This design was run with a modified .lib file in place of the original IHP SG13G2 PDK's. Gate delays, capacitances and power were changed (see the excerpt below), so these are not the results of the original IHP SG13G2. The PDK's .lef, .gds and wire RC files are unchanged.

==> config.mk <==
export PLATFORM = ihp-sg13g2
export DESIGN_NAME = gate_sweep_ctrl
export DESIGN_NICKNAME = d
export VERILOG_FILES = /design/src/rtl/gate_sweep_ctrl.sv
export SDC_FILE = /design/constraint.sdc
export NUM_CORES = 1
export LEC_CHECK = 0
export BUFFER_PORTS_ARGS = -buffer_cell sg13g2_buf_2
export CORE_MARGIN = 17
export CORE_UTILIZATION = 40
export CTS_CLUSTER_SIZE = 7
export DETAILED_ROUTE_END_ITERATION = 10
export GPL_TIMING_DRIVEN = 1
export LIB_FILES = /design/modified/sg13g2_stdcell_typ_1p20V_25C.lib
export PLACE_DENSITY = 0.7
export SYNTH_ARGS = -nofsm -noshare
export SYNTH_HDL_FRONTEND = slang
export SYNTH_SLANG_ARGS = --single-unit
==> constraint.sdc <==
create_clock -name clk -period 3.15 [get_ports clk]
set_clock_uncertainty 0.05 [all_clocks]
set_input_delay 0.63 -clock clk [delete_from_list [all_inputs] [get_ports clk]]
set_output_delay 0.63 -clock clk [all_outputs]
set_load 0.01 [all_outputs]
==> src/rtl/gate_sweep_ctrl.sv <==
// gate_sweep_ctrl: clocked exhaustive sweep of a gate input vector with a
// self-checking compare of reference vs. gate-level output per vector.
module gate_sweep_ctrl #(
   parameter int unsigned N_IN   = 2,
   parameter int unsigned SETTLE = 1
) (
   input  logic            clk,
   input  logic            rst_n,
   input  logic            start,
   input  logic            s_ref,
   input  logic            s_dut,
   output logic [N_IN-1:0] vec_out,
   output logic            busy,
   output logic            sample_stb,
   output logic            done,
   output logic            pass,
   output logic [N_IN:0]   err_count,
   output logic [N_IN-1:0] first_err_vec
);

   localparam logic [N_IN-1:0] LastVec    = '1;
   localparam logic [3:0]      SettleInit = 4'(SETTLE - 1);

   typedef enum logic [1:0] {StIdle, StSettle, StSample, StDone} state_t;

   state_t     state;
   logic [3:0] settle_cnt;
   logic       launch;

   // A new sweep is accepted from IDLE, or from DONE once done is visible
   // (busy still high in the first DONE cycle, so start is ignored there).
   always_comb begin
      launch = start && ((state == StIdle) || ((state == StDone) && !busy));
   end

   // Sweep sequencer with registered outputs.
   always_ff @(posedge clk or negedge rst_n) begin
      if (!rst_n) begin
         state         <= StIdle;
         settle_cnt    <= '0;
         vec_out       <= '0;
         busy          <= 1'b0;
         sample_stb    <= 1'b0;
         done          <= 1'b0;
         pass          <= 1'b0;
         err_count     <= '0;
         first_err_vec <= '0;
      end else begin
         sample_stb <= 1'b0;
         if (launch) begin
            state         <= StSettle;
            settle_cnt    <= SettleInit;
            vec_out       <= '0;
            busy          <= 1'b1;
            done          <= 1'b0;
            pass          <= 1'b0;
            err_count     <= '0;
            first_err_vec <= '0;
         end else begin
            unique case (state)
               StIdle: begin
               end
               StSettle: begin
                  if (settle_cnt == 4'd0) begin
                     state      <= StSample;
                     sample_stb <= 1'b1;
                  end else begin
                     settle_cnt <= settle_cnt - 4'd1;
                  end
               end
               StSample: begin
                  if (s_ref != s_dut) begin
                     err_count <= err_count + 1'b1;
                     if (err_count == '0) begin
                        first_err_vec <= vec_out;
                     end
                  end
                  if (vec_out == LastVec) begin
                     state <= StDone;
                  end else begin
                     vec_out    <= vec_out + 1'b1;
                     settle_cnt <= SettleInit;
                     state      <= StSettle;
                  end
               end
               StDone: begin
                  // First DONE cycle publishes the result; busy drops with it.
                  if (busy) begin
                     busy <= 1'b0;
                     done <= 1'b1;
                     pass <= (err_count == '0);
                  end
               end
               default: state <= StIdle;
            endcase
         end
      end
   end

endmodule
==> ihp-sg13g2_excerpts/config.mk <==
# Excerpt of ihp-sg13g2/config.mk
# A value set with ?= is a default, which the design's own settings replace.
export DONT_USE_CELLS += \
sg13g2_lgcp_1 \
sg13g2_sighold \
sg13g2_slgcp_1 \
sg13g2_dfrbp_2
export IO_PLACER_V ?= Metal2
export IO_PLACER_H ?= Metal3
export CORE_MARGIN ?= 17.5
export PLACE_DENSITY ?= 0.65
export MIN_ROUTING_LAYER    ?= Metal2
export MAX_ROUTING_LAYER    ?= Metal5
==> ihp-sg13g2_excerpts/tech.lef <==
# Excerpt of ihp-sg13g2/lef/sg13g2_tech.lef
LAYER Metal1
  TYPE ROUTING ;
  DIRECTION HORIZONTAL ;
  PITCH 0.42 ;
  WIDTH 0.16 ;
END Metal1
LAYER Metal2
  TYPE ROUTING ;
  DIRECTION VERTICAL ;
  PITCH 0.48 ;
  WIDTH 0.20 ;
END Metal2
LAYER Metal3
  TYPE ROUTING ;
  DIRECTION HORIZONTAL ;
  PITCH 0.42 ;
  WIDTH 0.20 ;
END Metal3
LAYER Metal4
  TYPE ROUTING ;
  DIRECTION VERTICAL ;
  PITCH 0.48 ;
  WIDTH 0.20 ;
END Metal4
LAYER Metal5
  TYPE ROUTING ;
  DIRECTION HORIZONTAL ;
  PITCH 0.42 ;
  WIDTH 0.20 ;
END Metal5
# Excerpt of ihp-sg13g2/lef/sg13g2_stdcell.lef
SITE CoreSite
  CLASS CORE ;
  SIZE 0.48 BY 3.78 ;
END CoreSite
==> ihp-sg13g2_excerpts/setRC.tcl <==
# Excerpt of ihp-sg13g2/setRC.tcl
# Resistance in kohm and capacitance in pF, per um of wire. Final timing uses extracted values instead.
set_layer_rc -layer Metal2 -resistance 2.53519E-03 -capacitance 1.69121E-04
set_layer_rc -layer Metal3 -resistance 1.54329E-03 -capacitance 1.82832E-04
set_layer_rc -layer Metal4 -resistance 6.31424E-04 -capacitance 1.66454E-04
set_layer_rc -layer Metal5 -resistance 6.84051E-04 -capacitance 8.57431E-05
set_wire_rc -signal -resistance 2.07259E-03 -capacitance 1.73072E-04
set_wire_rc -clock -resistance 2.48603E-03 -capacitance 1.44812E-04
==> ihp-sg13g2_excerpts/modified/cells.lib <==
/* modified .lib: these are not the original PDK's values */
/* Excerpt of the modified library that the flow read. It holds, for a selection of cell families,
   the type with the most total area after synthesis (run 1). It also covers part of the worst setup
   path after layout (run 1). Some of that path's arcs have their delay table, with only the index
   points near the path's slews and loads. The other tables are samples, cut to their first index
   points. Everything else is left out. */
/* /design/modified/sg13g2_stdcell_typ_1p20V_25C.lib (modified) */
library (sg13g2_stdcell_typ_1p20V_25C) {
  delay_model : table_lookup;
  capacitive_load_unit (1,pf);
  leakage_power_unit : "1pW";
  time_unit : "1ns";
  voltage_unit : "1V";
  input_threshold_pct_fall : 50;
  input_threshold_pct_rise : 50;
  nom_voltage : 1.2;
  output_threshold_pct_fall : 50;
  output_threshold_pct_rise : 50;
  slew_lower_threshold_pct_fall : 20;
  slew_lower_threshold_pct_rise : 20;
  slew_upper_threshold_pct_fall : 80;
  slew_upper_threshold_pct_rise : 80;
  power_lut_template (POWER_7x7ds1) {
    variable_1 : input_transition_time;
    variable_2 : total_output_net_capacitance;
  }
  lu_table_template (TIMING_DELAY_7x7ds1) {
    variable_1 : input_net_transition;
    variable_2 : total_output_net_capacitance;
  }
  power_lut_template (passive_POWER_7x1ds1) {
    variable_1 : input_transition_time;
  }
  cell (sg13g2_a21oi_1) {
    area : 9.072;
    cell_leakage_power : 112.187;
    pin (Y) {
      direction : "output";
      function : "!((A1*A2)+B1)";
      max_capacitance : 0.3;
      timing () {
        related_pin : "A1";
        timing_sense : negative_unate;
        timing_type : combinational;
        cell_rise (TIMING_DELAY_7x7ds1) {
          index_1 ("0.0186, 0.0966");
          index_2 ("0.001, 0.0234");
          values ( \
            "0.0778709, 0.296647", \
            "0.120595, 0.350529" \
          );
        }
      }
    }
    pin (A1) {
      direction : "input";
      capacitance : 0.00274267;
      rise_capacitance : 0.00271719;
      fall_capacitance : 0.00276815;
    }
    pin (A2) {
      direction : "input";
      capacitance : 0.00277504;
      rise_capacitance : 0.0028172;
      fall_capacitance : 0.00273288;
    }
    pin (B1) {
      direction : "input";
      capacitance : 0.00261924;
      rise_capacitance : 0.00268341;
      fall_capacitance : 0.00255509;
    }
  }
  cell (sg13g2_and2_1) {
    area : 9.072;
    cell_leakage_power : 121.097;
    pin (X) {
      direction : "output";
      function : "(A*B)";
      max_capacitance : 0.3;
      timing () {
        related_pin : "A";
        timing_sense : positive_unate;
        timing_type : combinational;
        cell_rise (TIMING_DELAY_7x7ds1) {
          index_1 ("0.0186, 0.0966, 0.174");
          index_2 ("0.001, 0.0234");
          values ( \
            "0.109391, 0.222885", \
            "0.162504, 0.277604", \
            "0.197358, 0.313822" \
          );
        }
      }
    }
    pin (A) {
      direction : "input";
      capacitance : 0.00251713;
      rise_capacitance : 0.00251893;
      fall_capacitance : 0.00251533;
    }
    pin (B) {
      direction : "input";
      capacitance : 0.00251076;
      rise_capacitance : 0.0025636;
      fall_capacitance : 0.00245791;
    }
  }
  cell (sg13g2_buf_1) {
    area : 7.2576;
    pin (X) {
      direction : "output";
      function : "A";
      max_capacitance : 0.3;
      timing () {
        related_pin : "A";
        timing_sense : positive_unate;
        timing_type : combinational;
        cell_rise (TIMING_DELAY_7x7ds1) {
          index_1 ("0.0966, 0.174");
          index_2 ("0.0234, 0.039");
          values ( \
            "0.182058, 0.235307", \
            "0.20835, 0.261498" \
          );
        }
      }
    }
    pin (A) {
      direction : "input";
      capacitance : 0.00255763;
      rise_capacitance : 0.00259078;
      fall_capacitance : 0.00252448;
    }
  }
  cell (sg13g2_buf_2) {
    area : 9.072;
    cell_leakage_power : 245.086;
    pin (X) {
      direction : "output";
      function : "A";
      max_capacitance : 0.6;
    }
    pin (A) {
      direction : "input";
      capacitance : 0.00295976;
      rise_capacitance : 0.00300919;
      fall_capacitance : 0.00291034;
    }
  }
  cell (sg13g2_dfrbpq_1) {
    area : 48.9888;
    cell_leakage_power : 699.407;
    pin (Q) {
      direction : "output";
      function : "IQ";
      max_capacitance : 0.3;
      timing () {
        related_pin : "CLK";
        timing_sense : non_unate;
        timing_type : rising_edge;
        cell_rise (TIMING_DELAY_7x7ds1) {
          index_1 ("0.0186, 0.0966, 0.174");
          index_2 ("0.001, 0.0234");
          values ( \
            "0.204769, 0.290238", \
            "0.253987, 0.34021", \
            "0.287613, 0.373677" \
          );
        }
      }
    }
    pin (CLK) {
      direction : "input";
      capacitance : 0.0025758;
      rise_capacitance : 0.0027615;
      fall_capacitance : 0.00235916;
      internal_power () {
        rise_power (passive_POWER_7x1ds1) {
          index_1 ("0.0186, 0.0966");
          values ( \
            "0.0102735, 0.00991427" \
          );
        }
      }
    }
    pin (D) {
      direction : "input";
      capacitance : 0.00132025;
      rise_capacitance : 0.00131086;
      fall_capacitance : 0.00132964;
    }
    pin (RESET_B) {
      direction : "input";
      capacitance : 0.00473059;
      rise_capacitance : 0.00473983;
      fall_capacitance : 0.00472289;
    }
    ff (IQ,IQN) {
      clear : "RESET_B'";
      clocked_on : "CLK";
      next_state : "D";
    }
  }
  cell (sg13g2_inv_1) {
    area : 5.4432;
    cell_leakage_power : 47.2524;
    pin (Y) {
      direction : "output";
      function : "!(A)";
      max_capacitance : 0.3;
      timing () {
        related_pin : "A";
        timing_sense : negative_unate;
        timing_type : combinational;
        cell_fall (TIMING_DELAY_7x7ds1) {
          index_1 ("0.174, 0.3294");
          index_2 ("0.001, 0.0234");
          values ( \
            "0.0841794, 0.253665", \
            "0.106827, 0.338743" \
          );
        }
      }
    }
    pin (A) {
      direction : "input";
      capacitance : 0.0025807;
      rise_capacitance : 0.00262728;
      fall_capacitance : 0.00253414;
    }
  }
  cell (sg13g2_mux2_1) {
    area : 18.144;
    cell_leakage_power : 229.095;
    pin (X) {
      direction : "output";
      function : "(!S*A0)+(S*A1)";
      max_capacitance : 0.3;
      timing () {
        related_pin : "A0";
        timing_sense : positive_unate;
        timing_type : combinational;
        cell_rise (TIMING_DELAY_7x7ds1) {
          index_1 ("0.0186, 0.0966, 0.174");
          index_2 ("0.001, 0.0234");
          values ( \
            "0.100314, 0.189982", \
            "0.145406, 0.235497", \
            "0.176091, 0.267316" \
          );
        }
      }
      internal_power () {
        related_pin : "S";
        rise_power (POWER_7x7ds1) {
          index_1 ("0.0186, 0.0966");
          index_2 ("0.001, 0.0234, 0.039");
          values ( \
            "0.00626297, 0.00652559, 0.00654456", \
            "0.00619995, 0.00644924, 0.00648954" \
          );
        }
      }
    }
    pin (A0) {
      direction : "input";
      capacitance : 0.00239127;
      rise_capacitance : 0.00242779;
      fall_capacitance : 0.00235475;
    }
    pin (A1) {
      direction : "input";
      capacitance : 0.00248076;
      rise_capacitance : 0.00251713;
      fall_capacitance : 0.0024444;
    }
    pin (S) {
      direction : "input";
      capacitance : 0.00434327;
      rise_capacitance : 0.00438307;
      fall_capacitance : 0.00430347;
    }
  }
  cell (sg13g2_nand3_1) {
    area : 9.072;
    cell_leakage_power : 87.1848;
    pin (Y) {
      direction : "output";
      function : "!(A*B*C)";
      max_capacitance : 0.3;
      timing () {
        related_pin : "A";
        timing_sense : negative_unate;
        timing_type : combinational;
        cell_rise (TIMING_DELAY_7x7ds1) {
          index_1 ("0.0186, 0.0966");
          index_2 ("0.001, 0.0234");
          values ( \
            "0.0381717, 0.133187", \
            "0.0734484, 0.197228" \
          );
        }
      }
    }
    pin (A) {
      direction : "input";
      capacitance : 0.00279338;
      rise_capacitance : 0.00282827;
      fall_capacitance : 0.00275849;
    }
    pin (B) {
      direction : "input";
      capacitance : 0.00291921;
      rise_capacitance : 0.00302146;
      fall_capacitance : 0.00281695;
    }
    pin (C) {
      direction : "input";
      capacitance : 0.00288979;
      rise_capacitance : 0.00300724;
      fall_capacitance : 0.00277235;
    }
  }
  cell (sg13g2_nor2_1) {
    area : 7.2576;
    cell_leakage_power : 92.8743;
    pin (Y) {
      direction : "output";
      function : "!(A+B)";
      max_capacitance : 0.3;
    }
    pin (A) {
      direction : "input";
      capacitance : 0.00276702;
      rise_capacitance : 0.00274108;
      fall_capacitance : 0.00279295;
    }
    pin (B) {
      direction : "input";
      capacitance : 0.00265634;
      rise_capacitance : 0.00272342;
      fall_capacitance : 0.00258926;
    }
  }
  cell (sg13g2_nor4_2) {
    area : 21.7728;
    pin (Y) {
      direction : "output";
      function : "!(A+B+C+D)";
      max_capacitance : 0.6;
      timing () {
        related_pin : "B";
        timing_sense : negative_unate;
        timing_type : combinational;
        cell_fall (TIMING_DELAY_7x7ds1) {
          index_1 ("0.3294, 0.6408, 1.263");
          index_2 ("0.001, 0.0468");
          values ( \
            "0.201673, 0.430648", \
            "0.267458, 0.589213", \
            "0.346898, 0.810891" \
          );
        }
      }
    }
    pin (A) {
      direction : "input";
      capacitance : 0.00524058;
      rise_capacitance : 0.00518004;
      fall_capacitance : 0.00530111;
    }
    pin (B) {
      direction : "input";
      capacitance : 0.00520262;
      rise_capacitance : 0.00518683;
      fall_capacitance : 0.00521839;
    }
    pin (C) {
      direction : "input";
      capacitance : 0.00516157;
      rise_capacitance : 0.00518714;
      fall_capacitance : 0.00513601;
    }
    pin (D) {
      direction : "input";
      capacitance : 0.00503591;
      rise_capacitance : 0.005204;
      fall_capacitance : 0.00486783;
    }
  }
  cell (sg13g2_o21ai_1) {
    area : 9.072;
    cell_leakage_power : 122.841;
    pin (Y) {
      direction : "output";
      function : "!((A1+A2)*B1)";
      max_capacitance : 0.3;
      timing () {
        related_pin : "A1";
        timing_sense : negative_unate;
        timing_type : combinational;
        cell_rise (TIMING_DELAY_7x7ds1) {
          index_1 ("0.0966, 0.174, 0.3294");
          index_2 ("0.001, 0.0234, 0.039");
          values ( \
            "0.164953, 0.442935, 0.629153", \
            "0.197019, 0.490913, 0.677812", \
            "0.242511, 0.578721, 0.773467" \
          );
        }
      }
      internal_power () {
        related_pin : "B1";
        rise_power (POWER_7x7ds1) {
          index_1 ("0.0186, 0.0966, 0.174");
          index_2 ("0.001, 0.0234");
          values ( \
            "0.00110473, 0.00143974", \
            "0.00100468, 0.00128577", \
            "0.00110141, 0.00119141" \
          );
        }
      }
    }
    pin (A1) {
      direction : "input";
      capacitance : 0.00350641;
      rise_capacitance : 0.00360275;
      fall_capacitance : 0.00341008;
    }
    pin (A2) {
      direction : "input";
      capacitance : 0.00347422;
      rise_capacitance : 0.00366864;
      fall_capacitance : 0.00327981;
    }
    pin (B1) {
      direction : "input";
      capacitance : 0.00333802;
      rise_capacitance : 0.0034316;
      fall_capacitance : 0.00324443;
    }
  }
  cell (sg13g2_or2_1) {
    area : 9.072;
    cell_leakage_power : 134.427;
    pin (X) {
      direction : "output";
      function : "(A+B)";
      max_capacitance : 0.3;
      timing () {
        related_pin : "A";
        timing_sense : positive_unate;
        timing_type : combinational;
        cell_rise (TIMING_DELAY_7x7ds1) {
          index_1 ("0.0186, 0.0966");
          index_2 ("0.001, 0.0234");
          values ( \
            "0.103715, 0.225107", \
            "0.172096, 0.294452" \
          );
        }
      }
    }
    pin (A) {
      direction : "input";
      capacitance : 0.00227125;
      rise_capacitance : 0.00226256;
      fall_capacitance : 0.00227993;
    }
    pin (B) {
      direction : "input";
      capacitance : 0.00211335;
      rise_capacitance : 0.00216104;
      fall_capacitance : 0.00206565;
    }
  }
  cell (sg13g2_xor2_1) {
    area : 14.5152;
    cell_leakage_power : 240.262;
    pin (X) {
      direction : "output";
      function : "(A^B)";
      max_capacitance : 0.3;
      timing () {
        related_pin : "A";
        timing_sense : non_unate;
        timing_type : combinational;
        cell_rise (TIMING_DELAY_7x7ds1) {
          index_1 ("0.0186, 0.0966, 0.174");
          index_2 ("0.001, 0.0234");
          values ( \
            "0.101009, 0.327947", \
            "0.150224, 0.384879", \
            "0.180342, 0.432804" \
          );
        }
      }
    }
    pin (A) {
      direction : "input";
      capacitance : 0.00488348;
      rise_capacitance : 0.0049416;
      fall_capacitance : 0.00482535;
    }
    pin (B) {
      direction : "input";
      capacitance : 0.00436527;
      rise_capacitance : 0.00443425;
      fall_capacitance : 0.00429628;
    }
  }
}
(results with the modified .lib)
# Cells and area after synthesis (run 1), for the excerpt's cell types
# synth_cell_usage
cell_type	count	area_um2
dfrbpq_1	17	832.8
o21ai_1	9	81.6
mux2_1	4	72.6
nor2_1	9	65.3
a21oi_1	7	63.5
xor2_1	4	58.1
nand3_1	5	45.4
nor4_2	2	43.5
inv_1	6	32.7
and2_1	3	27.2
or2_1	3	27.2
buf_2	1	9.1
buf_1	1	7.3
types not in the excerpt (12)	21	219.4
total	92	1585.7

# Slew, load and delay along the final worst setup path (run 1)
# With extracted wires. A load is pins plus wire; the timer also models wire resistance, so a delay can differ from the table's value at that load.
# layout_launch
path_kind	flip-flop to flip-flop
launch_clock_arrival_ns	0.2262
# layout_path_arcs
cell_type	arc	edges	input_wire_delay_ns	in_slew_ns	fanout	load_cap_pF	arc_delay_ns	t_out_ns
dfrbpq_1	CLK -> Q	rise -> rise	0.0000	0.0647	6	0.0228	0.3172	0.5434
buf_1	A -> X	rise -> rise	0.0001	0.1298	8	0.0381	0.2431	0.7866
inv_1	A -> Y	rise -> fall	0.0008	0.1962	4	0.0169	0.2137	1.0010
o21ai_1	A1 -> Y	fall -> rise	0.0000	0.1642	8	0.0367	0.6439	1.6450
nor4_2	B -> Y	rise -> fall	0.0007	0.6718	1	0.0055	0.3035	1.9492
# layout_capture
arrival_time_ns	1.9493
required_time_ns	3.0916
setup_slack_ns	1.1423

(results with the modified .lib)
==> results of run 1 <==
sequential cells by signal, indices dropped and copies added (netlist names):
signal / flops
busy: 1
done: 1
err_count: 3
first_err_vec: 2
pass: 1
sample_stb: 1
settle_cnt: 4
state: 2
vec_out: 2
through the flow:
step / setup slack [ns] / instances / util, % / hold slack (ns)
finish: 1.14 / 118 / 47.8 / 0.433
global route: 0.916 / 118 / 47.8 / 0.458
CTS: 1.09 / 118 / 47.8 / 0.441
detailed placement: 0.882 / 110 / 46.2 / 0.418
global placement: 1.01 / 110 / 46.2 / 0.406
floorplan: 1.35 / 92 / - / 0.378
routing by layer:
layer	wire (um)	track usage, %	part of all wire, %
Metal2	1460	11.0	57
Metal3	1090	6.98	42
Metal4	27	0	1.0
Metal5	0	0	0
power groups by stage:
stage               Clock, mW  Sequential [mW]  Combinational, mW
detailed placement          0            0.427              0.226
global route           0.0779            0.430              0.260
floorplan                   0            0.424              0.153
global placement            0            0.424              0.224
CTS                    0.0690            0.421              0.228
finish                 0.0656            0.421              0.225
cell usage in the layout (no fill, tap or decap), types with 3 or more instances in the layout:
cell and count:
nand2_1 3, or2_1 3, nor2b_1 4, mux2_1 4
dfrbpq_1 17, xor2_1 4, buf_2 20, buf_1 5
a22oi_1 3, and2_1 3, a21oi_1 7, nor2_1 9
inv_1 9, nand3_1 5, o21ai_1 9
worst reg2reg max path: cells and delay by family, from the launching register on:
kind	cells	stage delay (ns)
AO/OA/AOI/OAI	1	0.64
buffers and inverters	2	0.45
flip-flops	1	0.32
AND/OR/NAND/NOR	1	0.30
path summary, 6_finish.rpt:
| path | startpoint | endpoint | slack (ns) | cells past startpoint |
|---|---|---|---|---|
| max in group asynchronous | rst_n | vec_out[1]$_DFFE_PN0P_ | 1.80 | 3 |
| worst max register to register | state[0]$_DFFE_PN0P_ | settle_cnt[3]$_DFFE_PN0P_ | 1.14 | 4 |
| min in group asynchronous | rst_n | err_count[0]$_DFFE_PN0P_ | 0.60 | 1 |
| worst min-delay path | state[0]$_DFFE_PN0P_ | busy$_DFFE_PN0P_ | 0.43 | 1 |
| worst max-delay path | state[0]$_DFFE_PN0P_ | settle_cnt[3]$_DFFE_PN0P_ | 1.14 | 4 |
| worst min register to register | state[0]$_DFFE_PN0P_ | busy$_DFFE_PN0P_ | 0.43 | 1 |
logic make-up after synthesis:
| logic type | share of synthesized area [%] |
|---|---|
| AOI/OAI and AO/OA | 12.0 |
| xor gates and xnor gates | 4.58 |
| and+or+nand+nor | 23.2 |
| DFF | 52.5 |
| muxes | 4.58 |
| buffers and inverters | 3.09 |
final cells by class:
cell class | count | share of cell area [%]
flip-flops and latches | 17 | 46.2
repair buffers | 20 | 9.56
clock inverters | 3 | 0.905
inverters | 6 | 1.81
multi-input cells | 67 | 39.0
clock buffers | 5 | 2.52
==> impl_metrics.json, run 1 <==
{
  "clock_power_share_pct": 9.2,
  "ctsResizeCount": 0,
  "total_power_mw": 0.712,
  "core_um2": 3770,
  "post-synth-top-count-cell": "dfrbpq_1",
  "synth_top_area_share_pct": 52.5,
  "cts_hold_buf": 0,
  "grtUsageTotal_pct": 4.36,
  "synthesis.area_um2": 1590,
  "die_area_um2": 9400,
  "finalSetupViolCount": 0,
  "final_layout_size_suffix_gt1_share_pct": 20.3,
  "initial_utilization_pct": 42.0,
  "clk_path_buf_depth": 2,
  "drt-initial-drc-count": 57,
  "nets": 122,
  "clk_pin_slew_ns": 0.07,
  "die_w_um": 97.0,
  "synthTopCellsByArea": "dfrbpq_1 53%, o21ai_1 5.1%, mux2_1 4.6%, nor2_1 4.1%, a21oi_1 4.0%",
  "yosys.area.top_type": "dfrbpq_1",
  "cts_tree": "done",
  "clockRootBuffer": "buf_2",
  "drv_fanout": 0,
  "fin_crit_ns": 2.01,
  "wl_per_cell_um": 21.9,
  "critPathArrivalTime_ns": 1.95,
  "cap_violations": 0,
  "drtAntennaViolNets": 0,
  "synth_flop_cell": "dfrbpq_1",
  "avgSynthCellArea_um2": 17.2,
  "post-cts-setup-buffers": 0,
  "p_per_area_nw_per_um2": 395,
  "startpoint_type": "flop",
  "num_rows": 16,
  "grt_pass1_wl_um": 4440,
  "fp.dieH_um": 97.0,
  "syn_to_final_growth_pct": 13.7,
  "critPathRequiredTime_ns": 3.09,
  "multi_input_area_um2": 704,
  "synthDistinctLibCells": 25,
  "maxSlewHeadroom_pct": 73.2,
  "grt_setup_unrepaired": "no",
  "vias": 716,
  "port_buffers": 15,
  "n_antenna_cell": 0,
  "hold_class": "reg -> reg",
  "io_pins": 16,
  "critical-path-top-delay-family": "compound AO/OA/AOI/OAI gates",
  "critPathMaxFanout": 8,
  "overflow": 0,
  "num_tap_cells": 0,
  "synth_seq_cells": 17,
  "intPower_mw": 0.486,
  "p_leak_nw": 150,
  "antenna_found_initial": 0,
  "power.net_switching_mw": 0.226,
  "yosys-top-cells-count": "17 x dfrbpq_1, 9 x nor2_1, 9 x o21ai_1",
  "grt_max_degree": 9,
  "clock-sinks": 17,
  "first_pass_iters": 4,
  "synthCells": 92,
  "outcome": "finished clean",
  "fin_area_um2": 1800,
  "switching_share_pct": 31.8,
  "crit_slowest_cell": "o21ai_1",
  "syn_nets": 97,
  "seq_area_frac_synth_pct": 52.5,
  "fillCellCount": 231,
  "drc_errors": 0,
  "hold_violations": 0,
  "ir_drop_mv": 1.39,
  "htreeDepth": 2,
  "avgViaCountPerCell": 6.07,
  "fin_crit_sh_pct": 63.7,
  "dpl.hpwl_um": 1990,
  "worst_setup_path_end_kind": "flop",
  "crit_chain": "buf_1, inv_1, o21ai_1, nor4_2",
  "numCtsBuffers": 5,
  "fin_setup_tns_ns": 0,
  "totalWireLength_um": 2580,
  "placed_area_um2": 1740,
  "timing.fmax_mhz": 498,
  "pwr-share-seq_pct": 59.1,
  "yosys_warnings": 1,
  "clkLatencyLatePin_ns": 0.23,
  "comb_power_share_pct": 31.7,
  "grt_pass1_vias": 757,
  "ff_latch_area_um2": 833,
  "worstSetupPathType": "reg -> reg",
  "slowest_delay_ns": 0.64,
  "tightest_slew_ns": 0.672,
  "maxSlewViolCount": 0,
  "gp_congestion": 0.463,
  "path_buf_inv": 2
}
(Power assumes the default switching activity.)
==> inputs of run 2 (changes only) <==
--- a/config.mk
+++ b/config.mk
@@ -5,6 +5,7 @@
 export SDC_FILE = /design/constraint.sdc
 export NUM_CORES = 1
 export LEC_CHECK = 0
+export ABC_AREA = 1
 export BUFFER_PORTS_ARGS = -buffer_cell sg13g2_buf_2
 export CORE_MARGIN = 17
 export CORE_UTILIZATION = 40
@@ -12,7 +13,7 @@
 export DETAILED_ROUTE_END_ITERATION = 10
 export GPL_TIMING_DRIVEN = 1
 export LIB_FILES = /design/modified/sg13g2_stdcell_typ_1p20V_25C.lib
-export PLACE_DENSITY = 0.7
+export PLACE_DENSITY = 0.72
 export SYNTH_ARGS = -nofsm -noshare
 export SYNTH_HDL_FRONTEND = slang
 export SYNTH_SLANG_ARGS = --single-unit
==> constraint.sdc (replaced) <==
create_clock -name clk -period 1.8 [get_ports clk]
set_clock_uncertainty 0.05 [all_clocks]
set_input_delay 0.36 -clock clk [delete_from_list [all_inputs] [get_ports clk]]
set_output_delay 0.36 -clock clk [all_outputs]
set_load 0.01 [all_outputs]
(results with the modified .lib)
==> impl_metrics.json, run 2 <==
{
  "slowest_delay_ns": 0.35,
  "worstSetupPathType": "reg -> reg",
  "comb_power_share_pct": 27.6,
  "synth_comb_area_leader": "simple AND/OR/NAND/NOR gates",
  "fin_setup_tns_ns": 0,
  "p_leak_nw": 150,
  "synthesis.area_um2": 1580,
  "crit_slowest_cell": "dfrbpq_1",
  "maxSlewHeadroom_pct": 88.9,
  "synthTopCellsByArea": "dfrbpq_1 53%, nand2_1 13%, o21ai_1 4.6%, inv_1 4.5%, nand4_1 4.1%",
  "hold_violations": 0,
  "grt_pass1_vias": 724,
  "wl_per_cell_um": 19.3,
  "path_common_cell": "nand2_1",
  "layout_commonest_cell": "nand2_1",
  "metal4_length_um": 47,
  "clock_power_share_pct": 11.0,
  "tightest_slew_ns": 0.279,
  "synth_flop_cell": "dfrbpq_1",
  "drt-initial-drc-count": 45,
  "intPower_mw": 0.734,
  "critPathRequiredTime_ns": 1.83,
  "synthMuxAreaShare_pct": 0,
  "clock-sinks": 17,
  "postLayoutCoreUtil_pct": 47.5,
  "clkLatencyLatePin_ns": 0.24,
  "maxSlewViolCount": 0,
  "grt_max_degree": 9,
  "pwr-share-seq_pct": 61.5,
  "overflow": 0,
  "cts_tree": "done",
  "clk_path_buf_depth": 2,
  "clk_pin_slew_ns": 0.07,
  "avgSynthCellArea_um2": 15.1,
  "numCtsBuffers": 5,
  "cts_hold_buf": 0,
  "synth_top_area_share_pct": 52.6,
  "outcome": "finished clean",
  "post-cts-setup-buffers": 0,
  "fp.dieH_um": 96.9,
  "synth_seq_cells": 17,
  "critPathArrivalTime_ns": 1.59,
  "hold_class": "in -> async",
  "syn_to_final_growth_pct": 13.4,
  "htreeDepth": 2,
  "critical-path-top-delay-family": "simple AND/OR/NAND/NOR gates",
  "top_regs": "settle_cnt (4), err_count (3)",
  "yosys.area.top_type": "dfrbpq_1",
  "clockRootBuffer": "buf_2",
  "finalSetupViolCount": 0,
  "layout_common_cells": "28 x nand2_1, 20 x buf_2, 17 x dfrbpq_1",
  "cap_violations": 0,
  "num_tap_cells": 0,
  "core_um2": 3770,
  "synth_xor_area_share_pct": 2.75,
  "seq_area_frac_synth_pct": 52.6,
  "fin_crit_ns": 1.56,
  "fin_hold_ws_ns": 0.289,
  "grt_setup_unrepaired": "no",
  "worst_setup_path_end_kind": "flop",
  "synthCells": 105,
  "regMostFlops": "settle_cnt",
  "fin_crit_sh_pct": 86.5,
  "grtUsageTotal_pct": 4.20,
  "synthSimpleGateAreaFrac_pct": 28.9,
  "die_area_um2": 9390,
  "ir_drop_mv": 3.27,
  "drtAntennaViolNets": 0,
  "gp_congestion": 0.454,
  "largest_register_ffs": 4,
  "switching_share_pct": 32.8,
  "wl_metal2_um": 1360,
  "initial_utilization_pct": 41.9,
  "final_layout_size_suffix_gt1_share_pct": 25.4,
  "drc_errors": 0,
  "first_pass_iters": 4,
  "syn_nets": 110,
  "totalWireLength_um": 2500,
  "antenna_found_initial": 0,
  "synth-compound-area-share_pct": 8.25,
  "post-synth-top-count-cell": "nand2_1",
  "grt_pass1_wl_um": 4150,
  "ctsResizeCount": 0,
  "synthDistinctLibCells": 18,
  "io_pins": 16,
  "dpl.hpwl_um": 1980,
  "p_per_area_nw_per_um2": 609,
  "yosys-top-cells-count": "28 x nand2_1, 17 x dfrbpq_1, 13 x inv_1",
  "n_antenna_cell": 0,
  "power.net_switching_mw": 0.359,
  "yosys_warnings": 1,
  "die_w_um": 96.9,
  "startpoint_type": "flop",
  "avgViaCountPerCell": 5.46,
  "timing.fmax_mhz": 643,
  "path_buf_inv": 3,
  "vias": 710,
  "num_rows": 16,
  "nets": 134,
  "port_buffers": 15,
  "crit_chain": "inv_8, nand2_2, nand2_1, inv_2, nand2_2, inv_1, a21oi_2, nand2_1, nand2_1",
  "drv_fanout": 0,
  "wl_metal3_um": 1090,
  "critPathMaxFanout": 8
}
## run 2: cell types whose count changed in the layout (fill, tap and decap cells not counted), sizes merged, moves of 3 or more
| cell | delta |
|---|---|
| nor2 | -6 |
| nor3 | -3 |
| inv | +12 |
| mux2 | -4 |
| or2 | -3 |
| a21oi | -3 |
| xor2 | -4 |
| nand2 | +30 |
| buf | -3 |
| nand4 | +5 |
| nor2b | -4 |
## run 2: logic make-up (layout without fill, tap and decap cells)
| group | count (synthesis) | count (layout) |
|---|---|---|
| compound gates | 13 | 13 |
| xor+xnor | 3 | 3 |
| buf+inv | 18 | 43 |
| flops | 17 | 17 |
| simple gates | 54 | 54 |
## run 2: stage by stage
stage | worst slack (ns) | total power [mW] | cell area [um2] | instances
3_5_place_dp | 0.274 | 0.987 | 1730 | 122
6_report | 0.244 | 1.09 | 1790 | 130
4_1_cts | 0.229 | 1.10 | 1790 | 130
3_3_place_gp | 0.322 | 0.971 | 1730 | 122
5_1_grt | 0.0658 | 1.17 | 1790 | 130
2_1_floorplan | 0.440 | 0.874 | 1580 | 105
## run 2: final timing paths
path / start / endpoint / slack, ns / depth (start not counted)
worst max register to register: state[0]$_DFFE_PN0P_ / first_err_vec[1]$_DFFE_PN0P_ / 0.24 / 9
min in group clk: done$_DFFE_PN0P_ / done$_DFFE_PN0P_ / 0.37 / 2
worst max-delay path: state[0]$_DFFE_PN0P_ / first_err_vec[1]$_DFFE_PN0P_ / 0.24 / 9
worst min register to register: done$_DFFE_PN0P_ / done$_DFFE_PN0P_ / 0.37 / 2
worst min-delay path: rst_n / sample_stb$_DFF_PN0_ / 0.29 / 1
max in group asynchronous: rst_n / err_count[0]$_DFFE_PN0P_ / 1.04 / 2
## run 2: power by group through the flow
stage               clock, mW  combinational, mW  sequential (mW)
finish                  0.120              0.302            0.672
global route            0.138              0.347            0.682
CTS                     0.120              0.305            0.674
detailed placement          0              0.304            0.682
global placement            0              0.293            0.678
floorplan                   0              0.186            0.687
## run 2: area by class of cell
type | count | area (um2)
clock buffer | 5 | 45.4
clock inverter | 3 | 16.3
fill | 236 | 1980
inverter | 18 | 118
multi-input combinational | 70 | 631
sequential | 17 | 833
timing repair buffer | 17 | 151
## run 2: metal layers
metal | part of all wire (%) | up-vias | track usage [%]
Metal5 | 0 | - | 0
Metal4 | 1.9 | 0 | 0.213
Metal3 | 44 | 6 | 6.63
Metal2 | 54 | 307 | 10.5
Metal1 | - | 397 | -
